===== src/rtl/tsn_q_pkg.sv =====
// Shared constants, state encoding and wire-time arithmetic for the TSN queue
// read side.
package tsn_q_pkg;

   localparam int DATASIZE = 41;
   localparam int LEN_W    = 11;
   localparam int BPC_LOG2 = 3;
   localparam int IFG_CYC  = 2;
   localparam int GATE_W   = 16;
   localparam int CNT_W    = 16;

   localparam int LEN_LSB = 0;
   localparam int LEN_MSB = LEN_W - 1;

   localparam logic [1:0] ST_IDLE_ENC  = 2'd0;
   localparam logic [1:0] ST_CHECK_ENC = 2'd1;
   localparam logic [1:0] ST_SEND_ENC  = 2'd2;
   localparam logic [1:0] ST_BUSY_ENC  = 2'd3;

   typedef enum logic [1:0] {
      ST_IDLE  = ST_IDLE_ENC,
      ST_CHECK = ST_CHECK_ENC,
      ST_SEND  = ST_SEND_ENC,
      ST_BUSY  = ST_BUSY_ENC
   } state_t;

   // Wire time plus gap; a zero-length descriptor still occupies one cycle.
   function automatic logic [GATE_W-1:0] calc_need(input logic [LEN_W-1:0] len);
      logic [GATE_W-1:0] tx_cyc;
      tx_cyc = (GATE_W'(len) + GATE_W'((1 << BPC_LOG2) - 1)) >> BPC_LOG2;
      if (len == '0) begin
         tx_cyc = GATE_W'(1);
      end
      return tx_cyc + GATE_W'(IFG_CYC);
   endfunction

endpackage


===== src/rtl/tsn_wire_time.sv =====
// Combinational frame-length to required-gate-time calculator.
module tsn_wire_time
   import tsn_q_pkg::*;
(
   input  logic [LEN_W-1:0]  len,
   output logic [GATE_W-1:0] need
);

   assign need = calc_need(len);

endmodule


===== src/rtl/tsn_queue_out_reader.sv =====
// Pops descriptors from a show-ahead queue, admits them through the gate with a
// guard band, offers them on valid/ready and then holds the port for wire time.
module tsn_queue_out_reader
   import tsn_q_pkg::*;
(
   input  logic                clk,
   input  logic                rst,
   input  logic                q_empty,
   input  logic [DATASIZE-1:0] q_data,
   output logic                q_rd_en,
   input  logic                gate_open,
   input  logic [GATE_W-1:0]   gate_remaining,
   output logic                tx_vld,
   output logic [DATASIZE-1:0] tx_data,
   input  logic                tx_rdy,
   output logic                port_busy,
   output logic                guard_hold,
   output logic [CNT_W-1:0]    frame_cnt,
   output logic [CNT_W-1:0]    guard_cnt
);

   state_t              state;
   state_t              state_next;
   logic [DATASIZE-1:0] desc_q;
   logic [GATE_W-1:0]   busy_cnt;
   logic [GATE_W-1:0]   need;
   logic                load_desc;
   logic                launch;
   logic                xfer;
   logic                check_fail;

   tsn_wire_time u_wire_time (
      .len  (desc_q[LEN_MSB:LEN_LSB]),
      .need (need)
   );

   always_comb begin
      state_next = state;
      q_rd_en    = 1'b0;
      load_desc  = 1'b0;
      launch     = 1'b0;
      xfer       = 1'b0;
      check_fail = 1'b0;
      case (state)
         ST_IDLE: begin
            if (!q_empty) begin
               q_rd_en    = 1'b1;
               load_desc  = 1'b1;
               state_next = ST_CHECK;
            end
         end
         ST_CHECK: begin
            if (gate_open && (gate_remaining >= need)) begin
               launch     = 1'b1;
               state_next = ST_SEND;
            end else begin
               check_fail = 1'b1;
            end
         end
         ST_SEND: begin
            // Committed frame: the gate is no longer consulted here.
            if (tx_rdy) begin
               xfer       = 1'b1;
               state_next = ST_BUSY;
            end
         end
         ST_BUSY: begin
            if (busy_cnt == '0) begin
               state_next = ST_IDLE;
            end
         end
         default: state_next = ST_IDLE;
      endcase
      if (rst) begin
         q_rd_en = 1'b0;
      end
   end

   assign port_busy = (state == ST_SEND) || (state == ST_BUSY);

   always_ff @(posedge clk) begin
      if (rst) begin
         state      <= ST_IDLE;
         desc_q     <= '0;
         tx_vld     <= 1'b0;
         tx_data    <= '0;
         busy_cnt   <= '0;
         guard_hold <= 1'b0;
         frame_cnt  <= '0;
         guard_cnt  <= '0;
      end else begin
         state      <= state_next;
         guard_hold <= check_fail;
         if (load_desc) begin
            desc_q <= q_data;
         end
         if (launch) begin
            tx_vld  <= 1'b1;
            tx_data <= desc_q;
         end
         if (xfer) begin
            tx_vld    <= 1'b0;
            frame_cnt <= frame_cnt + 1'b1;
            busy_cnt  <= need - 1'b1;
         end else if ((state == ST_BUSY) && (busy_cnt != '0)) begin
            busy_cnt <= busy_cnt - 1'b1;
         end
         if (check_fail && (guard_cnt != '1)) begin
            guard_cnt <= guard_cnt + 1'b1;
         end
      end
   end

endmodule


===== config.mk =====
export PLATFORM = ihp-sg13g2
export DESIGN_NAME = tsn_queue_out_reader
export DESIGN_NICKNAME = d
export VERILOG_FILES = /design/src/rtl/tsn_q_pkg.sv /design/src/rtl/tsn_wire_time.sv /design/src/rtl/tsn_queue_out_reader.sv
export SDC_FILE = /design/constraint.sdc
export NUM_CORES = 1
export LEC_CHECK = 0
export BUFFER_PORTS_ARGS = -buffer_cell sg13g2_buf_2
export CAP_MARGIN = 30
export CORE_ASPECT_RATIO = 1.5
export CORE_UTILIZATION = 50
export DETAILED_ROUTE_END_ITERATION = 10
export MAX_ROUTING_LAYER = Metal4
export PLACE_DENSITY = 0.8
export SETUP_SLACK_MARGIN = 0.5
export SKIP_CTS_REPAIR_TIMING = 1
export SYNTH_ARGS = -nofsm -noshare
export SYNTH_HDL_FRONTEND = slang
export SYNTH_SLANG_ARGS = --single-unit
export TNS_END_PERCENT = 20

===== constraint.sdc =====
create_clock -name clk -period 4.8 [get_ports clk]
set_input_delay 0.72 -clock clk [delete_from_list [all_inputs] [get_ports clk]]
set_output_delay 0.72 -clock clk [all_outputs]
set_load 0.005 [all_outputs]

# Word level (Yosys, flattened, before mapping)

Cells that the tools add are included.

Bits in registers: 134
Bits of input ports: 62
Word-level logic and storage cells: 51
Output and inout port bits: 77

Reductions and logical operators: 11
Equal/unequal tests: 8
Muxes and demuxes: 17
Order comparisons: 1
Add/subtract/negate cells: 6

Operator list:

| kind                                                | number |
|---|---|
| adder 16 x 1 -> 16 bit (second input constant)      | 2 |
| two-way mux 16 bit                                  | 2 |
| subtractor 16 x 1 -> 16 bit (second input constant) | 2 |
| adder 16 x 2 -> 16 bit (second input constant)      | 1 |
| >= comparator 16 bit                                | 1 |
| logical NOT 16 bit                                  | 1 |
| inequality test 16 bit (second input constant)      | 1 |
| nonzero test 16 bit                                 | 1 |
| two-way mux 13 bit                                  | 1 |
| adder 11 x 3 -> 12 bit (second input constant)      | 1 |
| logical NOT 11 bit                                  | 1 |
| two-way mux 1 bit                                   | 9 |
| two-way mux 2 bit                                   | 4 |
| inequality test 2 bit (second input constant)       | 4 |
| one-hot mux 2 bit (4 select lines)                  | 1 |
| == test 2 bit (second input constant)               | 2 |
| AND reduction 4 bit                                 | 1 |
| logical AND 1 bit                                   | 3 |
| == test 2 x 1 -> 1 bit (second input constant)      | 1 |
| logical NOT 2 bit                                   | 1 |
| nonzero test 2 bit                                  | 1 |
| OR reduction 2 bit                                  | 1 |
| logical OR 1 bit                                    | 1 |

# Longest topological paths before layout

Gate-level depths: netlist of the first run.

Depth in word-level cells: 8
Depth in mapped cells: 12
Mapped depth without buffers: 8

# Modules after synthesis

Synthesis of the first run repeated with hierarchy kept, for this count alone.

Cell total of the unflattened synthesis: 772
Area total of the unflattened synthesis: 12991.0 um^2

By module, submodules not included:

| module               | area each (um^2) | cells each | seq. area each (um^2) | instances |
|---|---|---|---|---|
| tsn_queue_out_reader | 12659.0          | 740        | 6564.5                | 1 |
| tsn_wire_time        | 332.0            | 32         | 0.0                   | 1 |

# Least setup slack after synthesis of the first run

OpenSTA, ideal clock, no wires.

Kind: input-to-reg
Start: input port tx_rdy
End: register frame_cnt[15]
Path slack: 2751 ps
Arrival: 1933 ps
Library setup time: 117 ps
Data required time: 4683 ps
Stages: 11
Path buffers: 3
Cell sequence: nand3b_1 > buf_2 > nor2_1 > and4_1 > buf_1 > and4_1 > buf_1 > and2_1 > nand3_1 > nor3_1 > a21o_1

Longest elaborated chain between the ends: 2

RTL lines:

| item                 | RTL line                    | text |
|---|---|---|
| start, declared      | tsn_queue_out_reader.sv:15  | `input logic tx_rdy,` |
| two-way mux 1 bit    | tsn_queue_out_reader.sv:62  | `if (tx_rdy) begin` |
| two-way mux 1 bit    | tsn_queue_out_reader.sv:44  | `case (state)` |
| end signal, assigned | tsn_queue_out_reader.sv:103 | `frame_cnt <= frame_cnt + 1'b1;` |
| end, declared        | tsn_queue_out_reader.sv:18  | `output logic [CNT_W-1:0] frame_cnt,` |

No other way between the ends.
A chain may end at the register's enable or synchronous reset.

# Final worst setup path of the first run

Start: register desc_q[4]
End: register tx_data[31]

Longest elaborated chain between the ends: 7
Elaborated cells on any way between the ends: 8
Classes of those cells: add/sub (2); order compare (1); mux (3); reduce/logical (2)

RTL lines:

| item                                                                | RTL line                         | text |
|---|---|---|
| start, declared                                                     | tsn_queue_out_reader.sv:24       | `logic [DATASIZE-1:0] desc_q;` |
| start signal, assigned                                              | tsn_queue_out_reader.sv:95       | `desc_q <= q_data;` |
| adder 11 x 3 -> 12 bit / logical NOT 11 bit (equally long branches) | tsn_q_pkg.sv:30, tsn_q_pkg.sv:31 |  |
| two-way mux 13 bit *                                                | tsn_q_pkg.sv:31                  | `if (len == '0) begin` |
| adder 16 x 2 -> 16 bit *                                            | tsn_q_pkg.sv:34                  | `return tx_cyc + GATE_W'(IFG_CYC);` |
| >= comparator 16 bit *                                              | tsn_queue_out_reader.sv:53       | `if (gate_open && (gate_remaining >= need)) begin` |
| logical AND 1 bit *                                                 | tsn_queue_out_reader.sv:53       |  |
| two-way mux 1 bit *                                                 | tsn_queue_out_reader.sv:53       |  |
| two-way mux 1 bit *                                                 | tsn_queue_out_reader.sv:44       |  |
| end signal, assigned                                                | tsn_queue_out_reader.sv:99       | `tx_data <= desc_q;` |
| end, declared                                                       | tsn_queue_out_reader.sv:14       | `output logic [DATASIZE-1:0] tx_data,` |

Mark *: on every way between the ends. The rest lies on a longest branch, timed or not.

==> results of run 1 <==
[cell families after synthesis]
kind of cell | after synthesis
AOI/OAI and AO/OA | 120
xor gates and xnor gates | 26
buffers and inverters | 88
DFF | 134
muxes | 53
other | 1
and+or+nand+nor | 367
[final timing paths]
kind / start / endpoint / slack, ns / cells after the start
worst min register to register: tx_vld$_SDFFE_PP0P_ / tx_vld$_SDFFE_PP0P_ / 0.29 / 2
worst min-delay path: tx_vld$_SDFFE_PP0P_ / tx_vld$_SDFFE_PP0P_ / 0.29 / 2
worst max-delay path: desc_q[4]$_SDFFE_PP0P_ / tx_data[31]$_SDFFE_PP0P_ / 2.25 / 13
worst max register to register: desc_q[4]$_SDFFE_PP0P_ / tx_data[31]$_SDFFE_PP0P_ / 2.25 / 13
[worst reg2reg max path, stage delays in order, from the launching register on]
cell and delay (ns):
dfrbpq_1 0.18, buf_1 0.16, o21ai_1 0.16, buf_1 0.15
nor4_1 0.15, xor2_1 0.17, a22oi_1 0.14, o21ai_1 0.10
a21o_1 0.17, a21oi_2 0.17, buf_1 0.20, buf_1 0.23
buf_1 0.25, mux2_1 0.21
[synth_stat cells (14+ instances only)]
master,instances
buf_1,32
xnor2_1,14
nor2_1,53
inv_1,24
nor3_1,17
nand2_1,111
nor2b_1,87
mux2_1,52
dfrbpq_1,134
nand3_1,17
o21ai_1,32
a21oi_1,69
[flip-flops by register name (all words and copies together) (netlist names)]
| name | count |
|---|---|
| tx_vld | 1 |
| guard_hold | 1 |
| desc_q | 41 |
| state | 2 |
| tx_data | 41 |
| frame_cnt | 16 |
| guard_cnt | 16 |
| busy_cnt | 16 |
[final cells by class]
cell class                      instances  area, sq um
Fill cell                            1307         9240
Sequential cell                       134         6560
Multi-Input combinational cell        566         5790
Timing Repair Buffer                  198         1690
Clock buffer                           49         1500
Tie cell                              134          973
Inverter                               27          152
Clock inverter                          6         32.7
[per-layer routing]
metal / GRT usage, % / routed length [um]
Metal3: 12.8 / 10500
Metal2: 24.7 / 14600
Metal4: 0.397 / 924
Metal5: - / 0
[power by group]
part           internal, mW  switching [mW]
clock network         0.989           0.408
logic                0.0885           0.120
registers              1.56          0.0186
[cell usage in the layout (no fill, tap or decap), drive strengths merged, types with 14 or more instances in the layout]
master / n
xnor2: 14
inv: 33
nor2b: 87
nand3: 17
buf: 247
a21oi: 70
nor2: 53
nor3: 19
tiehi: 134
nand2: 111
nor4: 15
dfrbpq: 134
o21ai: 32
mux2: 53
[through the flow]
stage	setup WS (ns)	hold slack [ns]	utilization (%)
5_1_grt	2.03	0.312	64.4
3_5_place_dp	2.17	0.286	58.5
6_report	2.25	0.287	64.4
2_1_floorplan	2.75	0.263	-
3_3_place_gp	2.22	0.281	58.5
4_1_cts	2.29	0.294	64.4
==> out/results.txt, run 1 <==
Post-synthesis xor/xnor area fraction -> 2.87%
Final Setup Violations -> 0
Skew-Pair Late Insertion Delay -> 0.36 ns
CP max stage delay -> 0.25 ns
Cell mode on critical path -> buf_1
Via Count -> 6075
Maximum vdd drop -> 3.62 mV
Final hold vios -> 0
Worst-path fanout max -> 8
F_max -> 0.392 GHz
Worst-Margin Slew -> 0.481 ns
Fin nets -> 1172
Pleak -> 681 nW
Ys Warns -> 1
Critical path class -> reg2reg
Fin. max-slew vios -> 0
Worst-path cell chain -> buf_1 > o21ai_1 > buf_1 > nor4_1 > xor2_1 > a22oi_1 > o21ai_1 > a21o_1 > a21oi_2 > buf_1 > buf_1 > buf_1 > mux2_1
Register area share after synthesis -> 49.9%
Critical Path RT -> 5.04 ns
Root Buffer -> buf_8
Via/cell ratio -> 5.45
Final Wtd Congestion -> 0.704
Number of CTS-inserted buffers -> 49
Worst setup EP type -> flop
Crit start category -> flop
Grt ovf -> 0
DRC -> 0
Die X -> 167 um
Arrival time at the worst endpoint -> 2.79 ns
Hold WC Path Type -> reg2reg
Crit path max-delay family -> buffers and inverters
First-pass GRT wire length -> 41.2 mm
Routed Antenna Nets -> 0
I/O pin total -> 139
Placed Cells incl. Taps -> 1059
Area Growth Syn to Fin -> 27.0%
Clk sinks -> 134
Status -> complete, but fails checks
1st-pass router iterations -> 4
Gr usage total -> 12.6%
CTS tree -> built
Top cell type by total area after synthesis -> dfrbpq_1
Mapped Area -> 13100 sq um
Antenna Cells -> 0
Hpwl dp -> 20.3 mm
Design Area, Final -> 16700 sq um
Unrepaired setup endpoints after global routing -> no
Mux contribution to synthesized area -> 7.33%
Vias in the first global route -> 6279
Initial antenna violation count -> 0
Period minus WS final -> 2.55 ns
Final Cycle Share -> 53.1%
Max-fanout violation count -> 1
H-tree Lvls -> 5
Netlist cell types -> 37
Synth top area cells -> dfrbpq_1 (50%), mux2_1 (7.2%), nand2_1 (6.1%)
Worst-path clk slew -> 0.03 ns
Core area -> 25900 sq um
Synth Instances -> 789
Pwr Density -> 191 nW/um^2
Top FF cell, synth -> dfrbpq_1
Full die area -> 39100 sq um
Drt wl/cell -> 23.4 um
Max-slew headroom -> 80.8%
Site row count -> 52
Dpl cell area -> 15200 sq um
Slowest cell on the critical path -> buf_1
Setup TNS -> 0 ns
Compound-gate portion of the synthesized area -> 8.83%
Clock buffer depth -> 3
Post-synth top area share -> 49.9%
Mean Syn Cell Area -> 16.7 sq um
Initial Util -> 50.7%
MaxCap Viol Count -> 0
Overall power -> 3.19 mW
Main combinational cell family by area after synthesis -> simple AND/OR/NAND/NOR gates
Die Ht -> 234 um
Synth Register Bits -> 134
Setup Skew -> 0.00755 ns
Share of cells above drive strength 1 -> 17.9%
Fin cells -> 1114
WL final -> 26.0 mm
Post-synthesis simple-gate area fraction -> 25.0%
Initial DRC count -> 319
Largest net degree at the start of global routing -> 17
Failing checks -> max-fanout violations
Port bufs -> 138
Tapcell count -> 0
WP buf/inv -> 5
(Power assumes the default switching activity.)
==> run 2: changes to the inputs <==
--- a/config.mk
+++ b/config.mk
@@ -5,6 +5,7 @@
 export SDC_FILE = /design/constraint.sdc
 export NUM_CORES = 1
 export LEC_CHECK = 0
+export ABC_AREA = 1
 export BUFFER_PORTS_ARGS = -buffer_cell sg13g2_buf_2
 export CAP_MARGIN = 30
 export CORE_ASPECT_RATIO = 1.5
==> constraint.sdc (replaced) <==
create_clock -name clk -period 2.53 [get_ports clk]
set_input_delay 0.3795 -clock clk [delete_from_list [all_inputs] [get_ports clk]]
set_output_delay 0.3795 -clock clk [all_outputs]
set_load 0.005 [all_outputs]
==> run 2 against run 1 <==
Net effect: the run still ends with max-fanout violations unresolved; utilization increased by 2.5 points; final cell count increased by 1.2%; combinational power increased to 2.6 times the previous value; synthesized area decreased by 6.6%.
==> out/results.txt, run 2 <==
Status -> complete, but fails checks
Failing checks -> max-fanout violations
Final hold vios -> 0
GRT busiest layer -> Metal2
Vias in the first global route -> 6081
Mean Syn Cell Area -> 15.9 sq um
WL final -> 24.3 mm
Gr usage total -> 12.4%
Root Buffer -> buf_8
Grt ovf -> 0
CTS tree -> built
Initial DRC count -> 267
Pleak -> 599 nW
Dpl cell area -> 14300 sq um
Fillcell total -> 1229
Area Growth Syn to Fin -> 31.5%
Max-slew headroom -> 89.6%
Netlist cell types -> 31
Via/cell ratio -> 5.21
Synth top area cells -> dfrbpq_1 (53%), nor2_1 (7.9%), a21oi_1 (5.8%)
Clk sinks -> 134
Area occupied by multi-input gates -> 4660 sq um
Final Cycle Share -> 79.0%
Most common cell after layout, fill and taps aside -> buf_2
GR Util Metal4 -> 0.413%
Worst setup EP type -> flop
Max-fanout violation count -> 1
Drt wl/cell -> 21.6 um
Min setup slack post-route -> 0.531 ns
Critical Path RT -> 2.77 ns
Site row count -> 50
R2R Setup Slk -> 0.53 ns
Tapcell count -> 0
Pwr Density -> 391 nW/um^2
Synth Instances -> 770
Post-synth top cells -> dfrbpq_1 (134), nor2_1 (134), a21oi_1 (79), inv_1 (66)
Share of cells above drive strength 1 -> 24.6%
Final Wtd Congestion -> 0.673
Worst-path clk slew -> 0.02 ns
Top Registers -> desc_q x41, tx_data x41
Mapped Area -> 12300 sq um
Antenna Cells -> 0
Top FF cell, synth -> dfrbpq_1
DRC -> 0
1st-pass router iterations -> 5
Number of CTS-inserted buffers -> 49
Post-synth top area share -> 53.5%
Setup Skew -> 0.0141 ns
F_max -> 0.500 GHz
Dpl ws -> 0.286 ns
Worst-path fanout max -> 8
Via Count -> 5874
Maximum vdd drop -> 8.29 mV
Port bufs -> 138
Die Ht -> 227 um
Worst-Margin Slew -> 0.261 ns
Most frequent cells in the layout -> buf_2 (151), tiehi (134), nor2_1 (133)
Overall power -> 6.31 mW
Largest net degree at the start of global routing -> 17
Crit start category -> flop
Setup TNS -> 0 ns
Metal2 Track Usage GR -> 23.1%
Initial Util -> 50.9%
Fin nets -> 1185
Synth Register Bits -> 134
Clock buffer depth -> 3
Critical path class -> reg2reg
Final Setup Violations -> 0
Final hold slack -> 0.185 ns
Hpwl dp -> 18.9 mm
Routed Antenna Nets -> 0
Core area -> 24100 sq um
Top cell type by total area after synthesis -> dfrbpq_1
I/O pin total -> 139
Period minus WS final -> 2.00 ns
Fin cells -> 1127
Fin util -> 66.9%
Initial antenna violation count -> 0
Die X -> 163 um
Placed Cells incl. Taps -> 1053
Metal3 Use GR -> 13.4%
Fin. max-slew vios -> 0
Design Area, Final -> 16100 sq um
MaxCap Viol Count -> 0
Full die area -> 37000 sq um
Sequential cell area -> 6570 sq um
Arrival time at the worst endpoint -> 2.24 ns
H-tree Lvls -> 5
Unrepaired setup endpoints after global routing -> yes
First-pass GRT wire length -> 38.4 mm
Skew-Pair Late Insertion Delay -> 0.37 ns
Ys Warns -> 1
Register area share after synthesis -> 53.5%
Hold WC Path Type -> in2reg
==> run 2: changes by cell type after synthesis, sizes merged, moves of 13 or more <==
cell	previous run	this run
buf	61	46
inv	27	73
mux2	53	0
nand2	111	88
nor2	53	137
nor2b	87	18
nor3	19	64
o21ai	32	57
or3	13	0
==> run 2: critical path, stage by stage, from the launching register on <==
cell and delay [ns]:
dfrbpq_1 0.23, nor2b_2 0.16, nand2_2 0.08, nor2b_2 0.08
nand2_2 0.08, nor2b_2 0.08, nand2_2 0.07, nor2b_2 0.09
nand2_2 0.08, nor2b_2 0.08, nand2_2 0.09, nor4_2 0.20
nand2_2 0.08, buf_2 0.13, buf_2 0.13, nand4_1 0.07
nand2_1 0.05, nor2_1 0.07
==> run 2: metal layers <==
metal,vias up,routed length (um),share of wire [%]
Metal1,3201,-,-
Metal3,130,10200,42
Metal4,0,885,3.6
Metal5,-,0,0
Metal2,2543,13200,54
==> run 2: worst paths after layout <==
check / to / cells after the start / from
worst max register to register: guard_cnt[0]$_SDFFE_PP0P_ / 17 / guard_cnt[2]$_SDFFE_PP0P_
worst min-delay path: guard_cnt[3]$_SDFFE_PP0P_ / 2 / rst
worst max-delay path: guard_cnt[0]$_SDFFE_PP0P_ / 17 / guard_cnt[2]$_SDFFE_PP0P_
worst min register to register: desc_q[17]$_SDFFE_PP0P_ / 2 / desc_q[17]$_SDFFE_PP0P_
==> run 2: power breakdown <==
| group | internal (mW) | switching, mW |
|---|---|---|
| clock network | 1.88 | 0.760 |
| logic | 0.231 | 0.319 |
| registers | 3.06 | 0.0615 |
| total | 5.17 | 1.14 |
==> run 2: layout make-up <==
type	count	area share, %
tie cells	134	6.02
inverters	73	2.66
clock inverters	6	0.202
multi-input cells	516	28.9
repair buffers	215	12.2
clock buffers	49	9.32
flip-flops and latches	134	40.7
==> run 2: kinds of logic (layout without fill, tap and decap cells) <==
| kind of cell | after synthesis | after routing | share of synthesized area [%] |
|---|---|---|---|
| AND/OR/NAND/NOR | 357 | 357 | 24.9 |
| AO/OA/AOI/OAI | 140 | 140 | 10.5 |
| flip-flops | 134 | 134 | 53.5 |
| buffers and inverters | 119 | 343 | 8.87 |
| XOR/XNOR | 19 | 19 | 2.25 |
| other | 1 | 134 | 0.0591 |
==> run 3: changes to the inputs <==
==> constraint.sdc (replaced) <==
create_clock -name clk -period 1.9 [get_ports clk]
set_input_delay 0.285 -clock clk [delete_from_list [all_inputs] [get_ports clk]]
set_output_delay 0.285 -clock clk [all_outputs]
set_load 0.005 [all_outputs]
==> run 3 against run 2 <==
Net effect: power rose by 35%; the flow finishes with violations (max-fanout violations, negative setup slack); critical path type unchanged; first-iteration DRC count is 15% higher; die area did not move.
==> out/results.txt, run 3 (synthesis results as in run 2) <==
Setup Skew -> 0.0203 ns
Final Cycle Share -> 100%
Unrepaired setup endpoints after global routing -> yes
Routed Antenna Nets -> 0
Final Setup Violations -> 3
I/O pin total -> 139
Gr usage total -> 12.5%
Status -> complete, but fails checks
Initial antenna violation count -> 0
Setup TNS -> -0.00657 ns
MaxCap Viol Count -> 0
H-tree Lvls -> 5
Fin. max-slew vios -> 0
DRC -> 0
Skew-Pair Late Insertion Delay -> 0.37 ns
Top Registers -> desc_q x41, tx_data x41
Number of CTS-inserted buffers -> 49
Largest net degree at the start of global routing -> 17
Core area -> 24100 sq um
Max-fanout violation count -> 1
GRT busiest layer -> Metal2
Most frequent cells in the layout -> buf_2 (154), tiehi (134), dfrbpq_1 (127)
Critical Path RT -> 2.13 ns
Worst setup EP type -> flop
WL Metal2 -> 14.1 mm
Critical path class -> reg2reg
Final hold vios -> 0
Maximum vdd drop -> 7.46 mV
Slowest cell on the critical path -> dfrbpq_1
Design Area, Final -> 16700 sq um
First-pass GRT wire length -> 38.6 mm
Crit start category -> flop
Metal3 WL -> 10.6 mm
Most common cell after layout, fill and taps aside -> buf_2
Die X -> 163 um
Fin nets -> 1207
Crit path from -> desc_q[5]$_SDFFE_PP0P_
Die Ht -> 227 um
R2r startpoint -> desc_q[5]$_SDFFE_PP0P_
Via/cell ratio -> 5.19
Overall power -> 8.50 mW
Max-slew headroom -> 90.1%
F_max -> 0.525 GHz
Share of cells above drive strength 1 -> 29.9%
Final hold slack -> 0.111 ns
Hpwl dp -> 19.2 mm
Arrival time at the worst endpoint -> 2.14 ns
RR Endpoint -> tx_data[17]$_SDFFE_PP0P_
Pwr Density -> 508 nW/um^2
Hold WC Path Type -> in2reg
Clk sinks -> 134
Dpl cell area -> 14600 sq um
Worst-path fanout max -> 8
Area Growth Syn to Fin -> 36.2%
1st-pass router iterations -> 5
Worst-path cell chain -> nand2_2 > nor2_1 > nand3_1 > inv_1 > nand4_1 > nand2_1 > nor2_1 > nor2_1 > nand2_1 > nand2_2 > nand2_2 > nand2_2 > nand2_2 > nor2b_2 > buf_8 > inv_8 > buf_16 > buf_4 > nor2_1 > nor3_1
Port bufs -> 138
Antenna Cells -> 0
FF-to-FF path depth -> 20
Metal2 Track Usage GR -> 23.5%
Crit path to -> tx_data[17]$_SDFFE_PP0P_
Fillcell total -> 1191
WL Metal4 -> 762 um
Final Wtd Congestion -> 0.729
CTS tree -> built
Cell mode on critical path -> nand2_2
Clock buffer depth -> 3
Initial DRC count -> 307
R2R Setup Slk -> -0.003 ns
Root Buffer -> buf_8
Vias in the first global route -> 5986
Drt wl/cell -> 22.2 um
Via Count -> 5962
Full die area -> 37000 sq um
Metal3 Use GR -> 13.7%
Failing checks -> max-fanout violations, negative setup slack
Grt ovf -> 0
Min setup slack post-route -> -0.00298 ns
WL final -> 25.5 mm
GR Util Metal4 -> 0.195%
Period minus WS final -> 1.90 ns
Worst-Margin Slew -> 0.247 ns
CP max stage delay -> 0.24 ns
Worst-path clk slew -> 0.02 ns
Tapcell count -> 0
Initial Util -> 50.9%
Fin util -> 69.3%
Pleak -> 573 nW
Site row count -> 50
[run 3: cell types whose count changed in the layout (fill, tap and decap cells not counted), sizes merged]
cell	delta
buf	+22
[run 3: area by class of cell]
type / instances / area [sq um] / share of cell area, %
Multi-Input combinational cell: 516 / 4910 / 29.4
Clock inverter: 6 / 32.7 / 0.195
Inverter: 73 / 435 / 2.60
Clock buffer: 49 / 1500 / 8.99
Sequential cell: 134 / 6580 / 39.3
Tie cell: 134 / 973 / 5.81
Timing Repair Buffer: 237 / 2290 / 13.7
[run 3: how the worst min path moves through the flow]
| stage | startpoint | to | slack (ns) | cells past startpoint |
|---|---|---|---|---|
| 2_1_floorplan | busy_cnt[15]$_SDFFE_PP0P_ | busy_cnt[15]$_SDFFE_PP0P_ | 0.26 | 2 |
| 3_3_place_gp | busy_cnt[15]$_SDFFE_PP0P_ | busy_cnt[15]$_SDFFE_PP0P_ | 0.27 | 2 |
| 3_5_place_dp | desc_q[19]$_SDFFE_PP0P_ | desc_q[19]$_SDFFE_PP0P_ | 0.28 | 2 |
| 4_1_cts | rst | frame_cnt[0]$_SDFFE_PP0P_ | 0.10 | 2 |
| 5_1_grt | q_data[26] | desc_q[26]$_SDFFE_PP0P_ | 0.08 | 3 |
| 6_report | rst | frame_cnt[0]$_SDFFE_PP0P_ | 0.11 | 2 |
[run 3: per-layer routing]
layer | part of all wire, % | vias up
Metal4 | 3.0 | 0
Metal5 | 0 | -
Metal1 | - | 3253
Metal2 | 55 | 2574
Metal3 | 42 | 135
[run 3: where the power goes]
group	internal [mW]	total, mW	switching (mW)
Combinational	0.345	0.807	0.462
Clock	2.50	3.53	1.03
Sequential	4.08	4.16	0.0837
[run 3: through the flow]
step	setup WS [ns]	cells
after floorplan	0.169	903
after global placement	-0.00976	1079
after detailed placement	-0.0445	1079
after CTS	-0.0763	1134
after global routing	-0.183	1149
final	-0.00298	1149
[run 3: critical path: cells and delay by family (launching register included)]
kind                   cells  cell delay, ns
AND/OR/NAND/NOR           15            1.10
buffers and inverters      5            0.40
flip-flops                 1            0.24
